--- config.mk ---
export PLATFORM = ihp-sg13g2
export DESIGN_NAME = bcd_seven_seg_mux
export DESIGN_NICKNAME = d
export VERILOG_FILES = /design/src/rtl/display_pkg.sv /design/src/rtl/bcd_to_seven_seg.sv /design/src/rtl/bcd_seven_seg_mux.sv
export SDC_FILE = /design/constraint.sdc
export NUM_CORES = 1
export LEC_CHECK = 0
export BUFFER_PORTS_ARGS = -buffer_cell sg13g2_buf_2
export CAP_MARGIN = 20
export CORE_UTILIZATION = 57
export DETAILED_ROUTE_END_ITERATION = 7
export PLACE_DENSITY = 0.82
export SLEW_MARGIN = 25
export SYNTH_ARGS = -nofsm -noshare
export SYNTH_HDL_FRONTEND = slang
export SYNTH_SLANG_ARGS = --single-unit
--- constraint.sdc ---
create_clock -name clk_i -period 1.5 [get_ports clk_i]
set_input_delay 0.15 -clock clk_i [delete_from_list [all_inputs] [get_ports clk_i]]
set_output_delay 0.15 -clock clk_i [all_outputs]
set_load 0.01 [all_outputs]
--- src/rtl/display_pkg.sv ---
// Shared constants and types for the multiplexed four-digit seven-segment display.
// Segment patterns are active-low, ordered {dp,g,f,e,d,c,b,a}.
package display_pkg;

    localparam int NUM_DIGITS = 4;

    typedef logic [7:0] seg_t;

    localparam seg_t SEG_BLANK = 8'hFF;
    localparam seg_t SEG_DASH  = 8'hBF;
    localparam seg_t SEG_0     = 8'hC0;
    localparam seg_t SEG_1     = 8'hF9;
    localparam seg_t SEG_2     = 8'hA4;
    localparam seg_t SEG_3     = 8'hB0;
    localparam seg_t SEG_4     = 8'h99;
    localparam seg_t SEG_5     = 8'h92;
    localparam seg_t SEG_6     = 8'h82;
    localparam seg_t SEG_7     = 8'hF8;
    localparam seg_t SEG_8     = 8'h80;
    localparam seg_t SEG_9     = 8'h90;

endpackage

--- src/rtl/bcd_to_seven_seg.sv ---
// Combinational BCD nibble to active-low seven-segment decoder; non-BCD codes show a dash.
module bcd_to_seven_seg
    import display_pkg::*;
(
    input  logic [3:0] nibble_i,
    output seg_t       seg_o
);

    always_comb begin
        seg_o = SEG_DASH;
        case (nibble_i)
            4'd0:    seg_o = SEG_0;
            4'd1:    seg_o = SEG_1;
            4'd2:    seg_o = SEG_2;
            4'd3:    seg_o = SEG_3;
            4'd4:    seg_o = SEG_4;
            4'd5:    seg_o = SEG_5;
            4'd6:    seg_o = SEG_6;
            4'd7:    seg_o = SEG_7;
            4'd8:    seg_o = SEG_8;
            4'd9:    seg_o = SEG_9;
            default: seg_o = SEG_DASH;
        endcase
    end

endmodule

--- src/rtl/bcd_seven_seg_mux.sv ---
// Time-multiplexed four-digit BCD display driver with prescaled digit scan.
// Optional leading-zero blanking is enabled by defining LEADING_ZERO_BLANK_EN.
module bcd_seven_seg_mux
    import display_pkg::*;
#(
    parameter int REFRESH_DIV = 100000
) (
    input  logic        clk_i,
    input  logic        reset_i,
    input  logic        load_i,
    input  logic [15:0] bcd_i,
    output logic [3:0]  an_o,
    output logic [7:0]  seg_o,
    output logic        err_o
);

    localparam int PRE_W = (REFRESH_DIV > 1) ? $clog2(REFRESH_DIV) : 1;

    logic [PRE_W-1:0] pre_q, pre_d;
    logic [1:0]       idx_q, idx_d;
    logic [15:0]      disp_q, disp_d;
    logic             err_q, err_d;
    logic             terminal;
    logic [3:0]       cur_nib;
    seg_t             dec_seg;
    logic             blank;

    function automatic logic has_invalid(input logic [15:0] v);
        logic bad;
        bad = 1'b0;
        for (int k = 0; k < NUM_DIGITS; k++) begin
            if (v[k*4 +: 4] > 4'd9) bad = 1'b1;
        end
        return bad;
    endfunction

    always_comb begin
        terminal = (pre_q == PRE_W'(REFRESH_DIV - 1));
        pre_d    = terminal ? '0 : pre_q + PRE_W'(1);
        idx_d    = terminal ? idx_q + 2'd1 : idx_q;
        disp_d   = disp_q;
        err_d    = err_q;
        if (load_i) begin
            disp_d = bcd_i;
            err_d  = has_invalid(bcd_i);
        end
    end

    always_ff @(posedge clk_i) begin
        if (reset_i) begin
            pre_q  <= '0;
            idx_q  <= 2'd0;
            disp_q <= 16'h0000;
            err_q  <= 1'b0;
        end else begin
            pre_q  <= pre_d;
            idx_q  <= idx_d;
            disp_q <= disp_d;
            err_q  <= err_d;
        end
    end

    assign cur_nib = disp_q[{idx_q, 2'b00} +: 4];

    bcd_to_seven_seg u_dec (
        .nibble_i (cur_nib),
        .seg_o    (dec_seg)
    );

`ifdef LEADING_ZERO_BLANK_EN
    // Digit k is blank only when it and every more-significant digit are zero.
    always_comb begin
        blank = 1'b0;
        case (idx_q)
            2'd1:    blank = (disp_q[15:4]  == 12'h000);
            2'd2:    blank = (disp_q[15:8]  == 8'h00);
            2'd3:    blank = (disp_q[15:12] == 4'h0);
            default: blank = 1'b0;
        endcase
    end
`else
    assign blank = 1'b0;
`endif

    always_comb begin
        an_o = '1;
        for (int k = 0; k < NUM_DIGITS; k++) begin
            if (idx_q == 2'(k)) an_o[k] = 1'b0;
        end
    end

    assign seg_o = blank ? SEG_BLANK : dec_seg;
    assign err_o = err_q;

endmodule
### After elaboration in Yosys (flattened, before gate mapping)

Memories as Yosys holds them, arrays and structs flattened.
Cells that the tools add are included.

| cells by class | value |
|---|---|
| add/subtract/negate cells | 2 |
| multiply operators | 0 |
| div/mod/pow operators | 0 |
| order comparisons | 4 |
| eq/ne operators | 4 |
| shifts and indexed selects | 1 |
| multiplexer cells | 8 |
| bitwise gates (word level) | 0 |
| reduce and logical (&&, ||, !) cells | 2 |

Operator list:

| operator | number |
|---|---|
| adder 17 x 1 -> 17 bit, second input constant | 1 |
| == test 17 bit, second input constant | 1 |
| > comparator 4 bit, second input constant | 4 |
| variable part select 16 x 5 -> 4 bit | 1 |
| 2-to-1 mux 1 bit | 8 |
| == test 2 bit, second input constant | 2 |
| adder 2 x 1 -> 2 bit, second input constant | 1 |
| == test 2 x 1 -> 1 bit, second input constant | 1 |
| logical NOT 2 bit | 1 |
| OR reduction 2 bit | 1 |

| storage, ports and cells | value |
|---|---|
| register bits | 36 |
| latch bits | 0 |
| memory bits (writable) | 0 |
| bits in read-only memories | 112 |
| output and inout bits | 13 |
| word-level logic and storage cells | 26 |
| memories | 1 |

Memories:

| memory | words | bits a word | read ports | clocked after memory_dff | wr ports | RTL line | text |
|---|---|---|---|---|---|---|---|
| (no name shown) | 16 | 7 | 1 | 0 | 0 | bcd_to_seven_seg.sv:11 | `case (nibble_i)` |

### Logic depth before layout (Yosys ltp)

Gate-level depths: netlist of run 1.

| depth | value |
|---|---|
| depth after elaboration | 5 |
| mapped depth | 5 |

### By module

From an unflattened synthesis of run 1, not the netlist that was laid out.

| second synthesis, totals | value |
|---|---|
| cells, all modules | 218 |
| area total of the unflattened synthesis | 3599.7 um^2 |

Modules (own cells, without submodules):

| module | times used | cells an instance | area an instance (um^2) | seq. area each (um^2) |
|---|---|---|---|---|
| bcd_seven_seg_mux | 1 | 194 | 3392.9 | 1763.6 |
| bcd_to_seven_seg | 1 | 24 | 206.8 | 0.0 |

### Worst setup path before layout of run 1

OpenSTA, ideal clock, no wires.

| path | value |
|---|---|
| path type | reg2reg |
| start | register pre_q[1] |
| end | register pre_q[15] |
| arrival | 1.018 ns |
| slack | 0.362 ns |
| stages on the path, launching flop included | 6 |
| clock period less this slack | 1.138 ns |
| cell sequence | dfrbpq_1 and4_2 nand4_1 o21ai_1 buf_8 nor2_1 |

| on the way | value |
|---|---|
| cells in the longest elaborated chain, start to end | 2 |
| elaborated cells on any way between the ends | 3 |

RTL lines:

| element | RTL line | text |
|---|---|---|
| start, declared | bcd_seven_seg_mux.sv:19 | `logic [PRE_W-1:0] pre_q, pre_d;` |
| start signal, assigned | bcd_seven_seg_mux.sv:56 | `pre_q <= pre_d;` |
| branches (longest 2 deep; another with adder 17 x 1 -> 17 bit) | n/a |  |

Parallel ways; which one is timed is not known.
A chain may end at the register's enable or synchronous reset.

### Worst setup path in the final report of run 1

| path | value |
|---|---|
| start | register idx_q[1] |
| end | output port seg_o[5] |

| on the way | value |
|---|---|
| cells in the longest elaborated chain, start to end | 2 |

RTL lines:

| element | RTL line | text |
|---|---|---|
| start, declared | bcd_seven_seg_mux.sv:20 | `logic [1:0] idx_q, idx_d;` |
| start signal, assigned | bcd_seven_seg_mux.sv:57 | `idx_q <= idx_d;` |
| variable part select 16 x 5 -> 4 bit | bcd_seven_seg_mux.sv:63 | `assign cur_nib = disp_q[{idx_q, 2'b00} +: 4];` |
| memory (16 x 7 bit) | n/a |  |
| end, declared | bcd_seven_seg_mux.sv:13 | `output logic [7:0] seg_o,` |

Every way passes these cells.

==> results of run 1 <==
==> worst reg2reg max path, stage delays in order (launching register included) <==
cell and delay [ns]:
sg13g2_dfrbpq_1 0.24, sg13g2_and4_2 0.23, sg13g2_nand4_1 0.18, sg13g2_o21ai_1 0.15, sg13g2_buf_1 0.19, sg13g2_nor2_1 0.07
==> per-layer routing <==
metal   up-vias  GRT usage (%)  share of wire, %
Metal1      883              -                 -
Metal2      691          16.72                55
Metal3       26          10.46                44
Metal4        0              0               1.9
Metal5        -              0                 0
==> flip-flops by register name, summed over array words and instances, names as in the netlist <==
signal,cells
err_o,1
idx_q,2
disp_q,16
pre_q,17
==> per-stage QoR <==
step | power [mW] | utilization [%]
3_3_place_gp | 1.485 | 68.73
4_1_cts | 1.940 | 71.33
5_1_grt | 1.995 | 71.85
3_5_place_dp | 1.488 | 68.73
6_report | 1.933 | 71.85
2_1_floorplan | 1.437 | -
==> cell families (layout without fill, tap and decap cells) <==
family,after synthesis,after routing,share of synthesized area [%]
compound gates,34,34,9.057
buf+inv,19,69,4.141
simple gates,102,102,24.69
other cells,1,37,0.2070
mux,6,6,5.383
xor+xnor,15,15,6.211
flops,36,36,50.31
==> power by group through the flow <==
| stage | clock network, mW | registers (mW) | logic, mW |
|---|---|---|---|
| floorplan | 0 | 1.36 | 0.0817 |
| CTS | 0.466 | 1.35 | 0.128 |
| detailed placement | 0 | 1.36 | 0.127 |
| global route | 0.501 | 1.35 | 0.147 |
| global placement | 0 | 1.36 | 0.125 |
| finish | 0.456 | 1.35 | 0.131 |
==> Yosys cell counts <==
| cell type | count |
|---|---|
| sg13g2_buf_1 | 9 |
| sg13g2_buf_2 | 2 |
| sg13g2_a22oi_1 | 1 |
| sg13g2_nor3_1 | 4 |
| sg13g2_nor4_1 | 4 |
| sg13g2_a21o_1 | 2 |
| sg13g2_xor2_1 | 5 |
| sg13g2_inv_1 | 7 |
| sg13g2_mux4_1 | 4 |
| sg13g2_nand3_1 | 7 |
| sg13g2_buf_8 | 1 |
| sg13g2_or2_1 | 2 |
| sg13g2_xnor2_1 | 10 |
| sg13g2_a21oi_1 | 22 |
| sg13g2_and2_1 | 2 |
| sg13g2_nor2_1 | 25 |
| sg13g2_mux2_1 | 2 |
| sg13g2_nand2_1 | 26 |
| sg13g2_and4_2 | 1 |
| sg13g2_o21ai_1 | 9 |
| sg13g2_tiehi | 1 |
| sg13g2_nand4_1 | 7 |
| sg13g2_nand2b_1 | 19 |
| sg13g2_nor2b_1 | 4 |
| sg13g2_dfrbpq_1 | 36 |
| sg13g2_or3_2 | 1 |
==> timing repair <==
action | in CTS | in global routing
endpoints found under the setup margin | 0 | 2
hold buffers | 0 | 0
gates resized for setup | 0 | 1
setup buffers | 0 | 4
==> area by class of cell <==
cell class                 instances  area (um^2)
clock buffer                       9        130.6
timing repair buffer              49        410.1
multi-input combinational        157         1589
fill                             285         1655
tie                               37        268.5
inverter                           7        38.10
sequential                        36         1765
clock inverter                     4        21.77
==> worst min path at each step <==
stage / end / cells after the start / startpoint
6_report: disp_q[13] / 2 / reset_i
5_1_grt: disp_q[13] / 2 / reset_i
4_1_cts: disp_q[12] / 3 / bcd_i[12]
3_5_place_dp: disp_q[7] / 2 / disp_q[7]
3_3_place_gp: disp_q[15] / 2 / disp_q[15]
2_1_floorplan: disp_q[1] / 2 / bcd_i[1]
==> results, run 1 <==
- The run finished with clean final reports.
- In this run the power density over the cells is 457.7 nW/um^2.
- For this run, the number of Yosys warnings is 1.
- The final hold violation count came to 0.
- The clock latency at the later pin of the worst-skew pair is roughly 0.22 ns.
- The worst slew margin relative to its limit is between 80 and 90%.
- Timing analysis after detailed placement gives a worst setup slack of 0.3229 ns.
- The number of buffers and inverters on the critical path is 1.
- For the worst setup path, the data arrival time is 1.22 ns.
- Across the run, the number of max-cap violations was 0.
- The worst setup path is captured at an output port.
- Across the VDD grid, the largest voltage drop is 4811 uV.
- The total length of routed Metal4 wires is around 110 um.
- The final-report max-slew violation count is 0.
- The clock transition time at the flip-flop clock pins of the worst setup and hold paths is approximately 0.04 ns.
- In this run, flip-flops and latches consume 69.6% of the power.
- The switching part of the total is between 10% and 20%.
- Traced cell by cell, the critical path runs through mux4_1 -> nor2b_1 -> mux2_1 -> a21o_1 -> buf_2.
- The peak clock frequency supported by timing is between 0.7 and 0.8 GHz.
- The area of the core region is just under 6000 um^2.
- The horizontal die dimension is 113.4 um.
- Entering global routing, the biggest net connects 9 pins.
- The deepest level of the CTS H-tree is 3.
- The highest net fanout along the worst path is 5.
- The instance count after placement with tap cells included is around 280.
- The height of the die is roughly 110 um.
- The ratio of final minimum period to clock period is a little over 90%.
- The cell area after synthesis is 3505 um^2.
- In this run the worst setup path begins at idx_q[1].
- The worst setup path is of the flop to output port kind.
- The most common cell after layout, fill and taps aside is sg13g2_tiehi.
- The worst setup path is launched from a flop.
- The number of max-fanout violations in the final report is 0.
- The leakage power is between 100 and 150 nW.
- After detailed placement, the total cell area comes to approximately 4000 um^2.
- The initial detailed-routing violation count is 63.
- In the routed layout, each cell is associated on average with a via count of 5.351.
- Summed over all nets, the switching power comes to ~0.31 mW.
- The overall track demand over capacity in global routing is roughly 6.6%.
- For the final routed database, the setup TNS stands at 0 ns.
- For this floorplan the total number of well-tap instances is 0.
- For the worst setup path, the data required time is roughly 1.4 ns.
- In this run the deepest clock path goes through 2 buffers.
- The number of different library cells used by synthesis comes to 26.
- The Metal2 wire length is approximately 3100 um.
- The class of the tightest hold or removal check is primary input to flop.
- The routed wire length per instance is slightly below 20 um.
- The post-synthesis to final-layout area growth is 20.50%.
- Combinational logic burns roughly 7% of the power.
- 0 antenna diodes ended up in the layout.
- In the final design database the tool counted roughly 320 nets.
- The most critical setup path has its endpoint at seg_o[5].
- The synthesized design spends more area on one cell type than any other, namely sg13g2_dfrbpq_1.
- The endpoint of the most critical register-to-register path is pre_q[14].
- The wire length reported by the detailed router is just under 6000 um.
- The number of remaining DRC errors is 0.
- The number of antenna violations at the first check in global routing came to 0.
- Once detailed placement completed, the half-perimeter wirelength came to 4448 um.
- Clock tree synthesis inserted a total of 9 buffers.
- The largest incremental delay on the critical path is ~0.3 ns.
- The slowest stage of the critical path belongs to the cell sg13g2_mux4_1.
- Dividing the synthesized area by the synthesized cell count gives roughly 16 um^2.
- The number of clock sinks seen by CTS is 36.
- After synthesis, flip-flops and latches occupy 50.31% of the total area.
- The master cell of the clock root buffer is sg13g2_buf_4.
- Setup repair after global routing left no endpoint under its margin.
- The count of buffers from port buffering is 30.
- Yosys attributes the largest share of cell area to sg13g2_dfrbpq_1 50%, sg13g2_a21oi_1 5.7%, sg13g2_nand2_1 5.4%.
- The amount of wire on Metal3 after detailed routing is roughly 2500 um.
- TritonCTS built the clock tree.
- The tightest hold path in the finished design has a slack of 0.1032 ns.
- In the layout the commonest cells are 37 x sg13g2_tiehi, 35 x sg13g2_dfrbpq_1, 30 x sg13g2_buf_2.
- The finished cells cover ~4200 um^2.
- The cell family contributing the most delay on the critical path is multiplexers.
- The worst clock skew is approximately 0.0036 ns.
- The register bit count reported by yosys is 36.
- The die area is approximately 13000 um^2.
- The cell row count is 20.
- The number of setup violations in the final report is 0.
- The register-to-register path setup slack is 0.32 ns.
- The congestion estimate from routability-driven global placement came to ~0.46.
- The starting density of the core is between 50% and 60%.
- The startpoint identified for the worst register-to-register timing path is pre_q[0].
- The first global-routing pass estimated 9201 um of wire.
- The number of I/O pins is 32.
- The clock share of power is a little under a quarter.
- For the pin with the worst max-slew slack, the measured transition is 0.2802 ns.
- Synthesis handed over a netlist of between 200 and 250 instances.
- The remaining antenna violation count is 0.
- The total overflow left after global routing is 0.
- The routed design could run at a clock period as short as 1.369 ns.
- Internal power comes to 1.619 mW.
- The critical path runs through a total of 5 cells.
- The detailed-routing iteration count for the pre-antenna-repair pass is 4.
- Once routing completed, OpenROAD measured the worst setup slack at 0.1306 ns.
- The area share of the largest cell type after synthesis is about half.
- For this block, the via count after detailed routing is between 1500 and 2000.
- The final cell count without fillers is between 200 and 300.
- The cell count of the worst reg-to-reg path is 5.
- The share of cells above drive strength 1 is between 10% and 20%.
- The number of global-route vias before repair is 1614.
(Power assumes the default switching activity.)
==> run 2: changes to the inputs <==
- REMOVE_ABC_BUFFERS: unset -> 1
==> results, run 2 (synthesized netlist as in run 1, its figures left out) <==
- The run finished with clean final reports.
- The HPWL after detailed placement is 4529 um (+1.8%).
- The final-report max-slew violation count is 0 (unchanged).
- The peak clock frequency supported by timing is 0.7157 GHz (-2.0%).
- The pin count of the biggest net entering global routing is 9 (unchanged).
- The element type at the critical path start is a flop.
- The height of the die is 113.4 um (unchanged).
- In the layout the commonest cells are 37 x sg13g2_tiehi, 34 x sg13g2_dfrbpq_1, 30 x sg13g2_buf_2.
- The overall overflow remaining after global route came to 0 (unchanged).
- Leaving out fill and tap cells, the most frequent cell in the layout is sg13g2_tiehi.
- The kind of end point of the critical path is an output port.
- The starting density of the core is 59.63% (unchanged).
- The overall via count from detail_route is 1587 (-0.81%).
- The leakage power is 120.8 nW (-0.68%).
- The combinational share of power came to 6.9% (about the same).
- The share of cells above drive strength 1 is 14.43% (+0.38 points).
- The deepest level of the CTS H-tree is 3 (unchanged).
- The shortest clock period the worst path allows after layout is 1.397 ns (+0.02777 ns).
- The worst slew margin relative to its limit is 87.18% (-1.6 points).
- The worst clock skew is 0.003861 ns (+0.0002904 ns).
- The overall track demand over capacity in global routing is 6.858% (+0.25 points).
- The number of remaining DRC errors was 0 (unchanged).
- The largest registers in the layout are pre_q x17, disp_q x16, idx_q x2.
- The placer's final routability congestion estimate was 0.5121 (+12%).
- The number of max-fanout violations in the final report is 0 (unchanged).
- The power per standard cell area is 458.0 nW/um^2 (about the same).
- The register name with the most flops is pre_q.
- The master cell of the clock root buffer is sg13g2_buf_4.
- The first-pass GRT wire length is 9568 um (+4.0%).
- The antenna diode count is 0 (unchanged).
- The combined area of the multi-input logic cells is 1589 um^2 (unchanged).
- The clock tree from TritonCTS is built.
- The final hold violation count is 0 (unchanged).
- The highest net fanout along the worst path is 7 (+2).
- The clock transition time at the flip-flop clock pins of the worst setup and hold paths is 0.04 ns (about the same).
- The power dissipated by switching net loads is 0.3130 mW (-0.34%).
- The endpoint of the most critical register-to-register path is pre_q[2].
- The depth of the worst hold-timing path was 3 (+1).
- The number of setup violations in the final report is 0 (unchanged).
- The remaining antenna violation count is 0 (unchanged).
- The fraction of power consumed by sequential logic is 69.6% (about the same).
- The number of vias per cell after detailed routing is 5.326 (-0.48%).
- The count of buffers from port buffering came to 30 (unchanged).
- The cell row count is 20 (unchanged).
- The area used by sequential logic in the layout is 1767 um^2 (+0.10%).
- The class of the tightest hold or removal check is primary input to flop.
- The number of buffers added to fix hold violations after cts is 0 (unchanged).
- The final-layout fill cell count is 290 (+1.8%).
- The start-to-end type of the worst setup path is flop to output port.
- The routed wire length per instance is 19.47 um (+0.93%).
- The reported max-cap violation count was 0 (unchanged).
- The detailed-routing iteration count for the pre-antenna-repair pass came to 4 (unchanged).
- The ratio of final minimum period to clock period is 93.15% (+1.9 points).
- The number of tapcells was 0 (unchanged).
- The buffer depth of the longest clock path is 2 (unchanged).
- The clock share of power came to 23.5% (about the same).
- The launching point of the worst reg2reg path is pre_q[2].
- The number of antenna violations at the first check in global routing is 0 (unchanged).
- The horizontal die dimension is 113.4 um (unchanged).
- The required time reported for the critical path endpoint is 1.35 ns (about the same).
- The actual transition at the worst max-transition pin is 0.3215 ns (+0.04136 ns).
- The flip-flop count of the largest register, all copies and words added is 17 (unchanged).
- The switching part of the total is 16.20% (-0.044 points).
- The number of global-route vias before repair was 1624 (+0.62%).
- The wire length reported by the detailed router is 5802 um (+0.59%).
- In this run the most critical hold path is launched from bcd_i[12].
- The number of I/O pins is 32 (unchanged).
- The die area is 12860 um^2 (unchanged).
- The count of nets after finishing is 315 (-0.32%).
- Compared with the post-synthesis result, the final layout area differs by 20.34%.
- The number of CTS-inserted buffers came to 9 (unchanged).
- The cell count of the worst reg-to-reg path was 5 (unchanged).
- The worst supply voltage drop on vdd is 6722 uV (+40%).
- The internal cell power is 1.619 mW (about the same).
- The post-layout total power was 1.932 mW (about the same).
- The initial detailed-routing violation count is 89 (+41%).
- The register-to-register path setup slack is 0.26 ns (-0.06 ns).
- The path with the worst hold slack has its endpoint at disp_q[12].
- The data arrival time at the worst-slack endpoint is 1.25 ns (+0.03 ns).
- The number of clock sinks seen by CTS is 36 (unchanged).
- The worst hold slack across all endpoints is 0.1021 ns (-0.001131 ns).
- The clock latency at the later pin of the worst-skew pair is 0.22 ns (about the same).
- The area of the core region is 5879 um^2 (unchanged).
==> run 2: repair_timing <==
item | CTS | global route
setup buffers | 0 | 2
gates resized for setup | 0 | 2
endpoints found under the setup margin | 0 | 7
==> run 2: metrics by stage <==
step	utilization [%]	instance area [um^2]	setup WS, ns	std cells	TNS, ns
after floorplan	-	3660	0.2795	237	0
after global placement	68.86	4048	0.2787	283	0
after detailed placement	68.86	4048	0.2583	283	0
after CTS	71.45	4200	0.008641	296	0
after global routing	71.76	4218	-0.006275	298	-0.006275
final	71.76	4218	0.1028	298	0
==> run 2: worst max-delay path by stage <==
stage                     startpoint   endpoint  slack [ns]
final                       idx_q[0]   seg_o[5]        0.10
after global routing        idx_q[0]   seg_o[4]      -0.006
after floorplan             pre_q[1]  pre_q[10]        0.28
after detailed placement    idx_q[0]   seg_o[5]        0.26
after global placement      idx_q[0]   seg_o[5]        0.28
after CTS                   idx_q[0]   seg_o[5]       0.009
==> run 2: critical path: stages, from the launching register on <==
cell and delay (ns):
sg13g2_dfrbpq_2 0.25, sg13g2_buf_1 0.13, sg13g2_mux4_1 0.22, sg13g2_nor2b_1 0.11, sg13g2_mux2_1 0.12, sg13g2_a21o_1 0.11
sg13g2_buf_2 0.08
==> run 2: layout make-up <==
cell class / instances / share of cell area, %
Timing Repair Buffer: 48 / 9.548
Inverter: 7 / 0.9032
Clock buffer: 9 / 3.097
Clock inverter: 4 / 0.5161
Multi-Input combinational cell: 157 / 37.68
Tie cell: 37 / 6.366
Sequential cell: 36 / 41.89
==> run 2: layer usage <==
metal / routed length, um / track usage, % / part of all wire, % / vias to the layer above
Metal1: - / - / - / 878
Metal2: 3289 / 18.07 / 57 / 682
Metal5: 0 / 0 / 0 / -
Metal3: 2443 / 10.29 / 42 / 27
Metal4: 70 / 0 / 1.2 / 0
==> run 2: power groups by stage <==
stage | logic (mW) | clock network (mW) | registers [mW]
2_1_floorplan | 0.0690 | 0 | 1.36
3_3_place_gp | 0.127 | 0 | 1.36
3_5_place_dp | 0.129 | 0 | 1.36
4_1_cts | 0.130 | 0.468 | 1.34
5_1_grt | 0.149 | 0.509 | 1.35
6_report | 0.133 | 0.454 | 1.34
==> run 3: changes to the inputs <==
- CELL_PAD_IN_SITES_DETAIL_PLACEMENT: unset -> 2
- CELL_PAD_IN_SITES_GLOBAL_PLACEMENT: unset -> 2
- CORE_UTILIZATION: 57 -> 37
- PLACE_DENSITY: 0.82 -> unset
- PLACE_DENSITY_LB_ADDON: unset -> 0.1
- REMOVE_ABC_BUFFERS: 1 -> unset
==> results, run 3 (synthesized netlist as in run 1, its figures left out) <==
- The flow ran to the end, and the final reports show no timing, DRC or antenna violations.
- The cell row count is 25 (+25%).
- The combined area of the multi-input logic cells is 1589 um^2 (unchanged).
- The register name with the most flops is pre_q.
- The final setup TNS is 0 ns (unchanged).
- The wire length reported by the detailed router is 6580 um (+13%).
- The reported max-cap violation count was 0 (unchanged).
- The first-pass GRT wire length is 10790 um (+13%).
- The clock latency at the later pin of the worst-skew pair is 0.22 ns (about the same).
- The depth of the worst hold-timing path came to 3 (unchanged).
- The ratio of final minimum period to clock period is 92.20% (-0.95 points).
- The buffer depth of the longest clock path is 2 (unchanged).
- The required time reported for the critical path endpoint is 1.35 ns (about the same).
- The die area is 17510 um^2 (+36%).
- The initial detailed-routing violation count was 63 (-29%).
- The post-detailed-placement cell area is 4033 um^2 (-0.36%).
- The final-layout fill cell count is 624 (+120%).
- The combinational share of power is 6.9% (about the same).
- The number of global-route vias before repair came to 1796 (+11%).
- The worst clock skew came to 0.003208 ns (-0.0006531 ns).
- The actual transition at the worst max-transition pin was 0.3695 ns (+0.04792 ns).
- The flip-flop count of the largest register, all copies and words added came to 17 (unchanged).
- The starting density of the core is 38.26% (-21 points).
- The data arrival time at the worst-slack endpoint was 1.23 ns (-0.02 ns).
- The shortest clock period the worst path allows after layout was 1.383 ns (-0.01418 ns).
- The routed wire length per instance is 22.08 um (+13%).
- The horizontal die dimension is 132.3 um (+17%).
- In the layout the commonest cells are 37 x sg13g2_tiehi, 35 x sg13g2_dfrbpq_1, 32 x sg13g2_buf_2.
- The number of clock sinks seen by CTS came to 36 (unchanged).
- The number of tapcells was 0 (unchanged).
- The highest net fanout along the worst path came to 7 (unchanged).
- The number of setup violations in the final report is 0 (unchanged).
- The overall track demand over capacity in global routing is 5.545% (-1.3 points).
- The share of cells above drive strength 1 is 14.77% (+0.34 points).
- The area of the core region came to 9163 um^2 (+56%).
- The count of buffers from port buffering was 30 (unchanged).
- The antenna diode count is 0 (unchanged).
- The number of vias per cell after detailed routing came to 5.185 (-2.6%).
- The element type at the critical path start is a flop.
- The worst slew margin relative to its limit came to 85.27% (-1.9 points).
- The area used by sequential logic in the layout is 1765 um^2 (-0.10%).
- The leakage power is 312.4 nW (+160%).
- The height of the die is 132.3 um (+17%).
- The start-to-end type of the worst setup path is flop to output port.
- The remaining antenna violation count came to 0 (unchanged).
- The number of CTS-inserted buffers is 9 (unchanged).
- The internal cell power was 1.619 mW (about the same).
- The power dissipated by switching net loads is 0.3155 mW (+0.78%).
- The fraction of power consumed by sequential logic came to 69.5% (about the same).
- The deepest level of the CTS H-tree came to 3 (unchanged).
- TritonCTS built the clock tree.
- The clock transition time at the flip-flop clock pins of the worst setup and hold paths is 0.04 ns (about the same).
- In the final layout, the registers with the most flip-flops are pre_q x17, disp_q x16, idx_q x2.
- The number of max-fanout violations in the final report came to 0 (unchanged).
- The overall overflow remaining after global route came to 0 (unchanged).
- The number of remaining DRC errors is 0 (unchanged).
- The final-report max-slew violation count was 0 (unchanged).
- The pin count of the biggest net entering global routing was 9 (unchanged).
- The switching part of the total is 16.31% (+0.10 points).
- The peak clock frequency supported by timing is 0.7230 GHz (+1.0%).
- The power per standard cell area came to 458.4 nW/um^2 (about the same).
- The detailed-routing iteration count for the pre-antenna-repair pass came to 3 (-1).
- The number of antenna violations at the first check in global routing was 0 (unchanged).
- The HPWL after detailed placement came to 5224 um (+15%).
- Setup repair after global routing left no endpoint under its margin.
- STA classifies the critical path endpoint as an output port.
- The overall via count from detail_route is 1545 (-2.6%).
- The count of nets after finishing was 315 (unchanged).
- In this run the worst hold path is classified as primary input to flop.
- Clock tree synthesis selected as its root buffer the cell sg13g2_buf_4.
- The cell count of the worst reg-to-reg path came to 5 (unchanged).
- The area of all placed cells without fillers is 4220 um^2 (about the same).
- The number of I/O pins is 32 (unchanged).
- Leaving out fill and tap cells, the most frequent cell in the layout is sg13g2_tiehi.
- The worst supply voltage drop on vdd was 5118 uV (-24%).
- The placer's final routability congestion estimate is 0.4842 (-5.4%).
- The final hold violation count is 0 (unchanged).
- The clock share of power came to 23.6% (about the same).
- The post-synthesis to final-layout area growth is 20.39% (about the same).
## run 3: cell count changes in the layout (fill, tap and decap cells not counted)
cell	delta
sg13g2_buf_1	-2
sg13g2_buf_2	+2
sg13g2_dfrbpq_1	+1
sg13g2_dfrbpq_2	-1
## run 3: through the flow
stage	total power [mW]	std cells	hold slack (ns)	worst slack (ns)	util, %
after floorplan	1.437	249	0.2558	0.3620	-
final	1.935	298	0.1008	0.1170	46.06
after CTS	1.953	297	0.09231	0.01805	45.94
after detailed placement	1.492	281	0.2986	0.2269	44.02
after global placement	1.488	281	0.2950	0.2452	44.02
after global routing	2.017	298	0.08390	0.001878	46.06
## run 3: worst paths after layout
kind | from | to | slack, ns
max | idx_q[0] | seg_o[3] | 0.12
min | bcd_i[4] | disp_q[4] | 0.10
max reg2reg | pre_q[0] | pre_q[13] | 0.26
min reg2reg | disp_q[0] | disp_q[0] | 0.31
## run 3: cell type report
class | count | area share, %
clock inverter | 4 | 0.5159
clock buffer | 9 | 3.095
tie | 37 | 6.363
inverter | 7 | 0.9028
timing repair buffer | 48 | 9.630
multi-input combinational | 157 | 37.66
sequential | 36 | 41.83
## run 3: what timing repair did
item | in CTS | in global routing
hold buffers | 0 | 0
endpoints found under the hold margin | 0 | 0
gates resized for setup | 0 | 2
setup endpoints to repair | 2 | 7
setup buffers | 3 | 1
## run 3: worst max-delay path, cell delays in order, from the launching register on
cell	delay [ns]
sg13g2_dfrbpq_2	0.24
sg13g2_mux4_1	0.34
sg13g2_or2_1	0.17
sg13g2_nand2_1	0.07
sg13g2_nand3_1	0.09
sg13g2_buf_2	0.10
## run 3: power by group through the flow
| stage | registers, mW | logic [mW] | clock network (mW) |
|---|---|---|---|
| finish | 1.35 | 0.133 | 0.456 |
| global route | 1.35 | 0.151 | 0.520 |
| CTS | 1.34 | 0.134 | 0.475 |
| detailed placement | 1.36 | 0.131 | 0 |
| global placement | 1.36 | 0.128 | 0 |
| floorplan | 1.36 | 0.0817 | 0 |
## run 3: per-layer routing
metal	track usage [%]	vias up	wire length [um]
Metal5	0	-	0
Metal2	14.05	663	3639
Metal1	-	880	-
Metal4	0	0	2
Metal3	8.771	2	2938
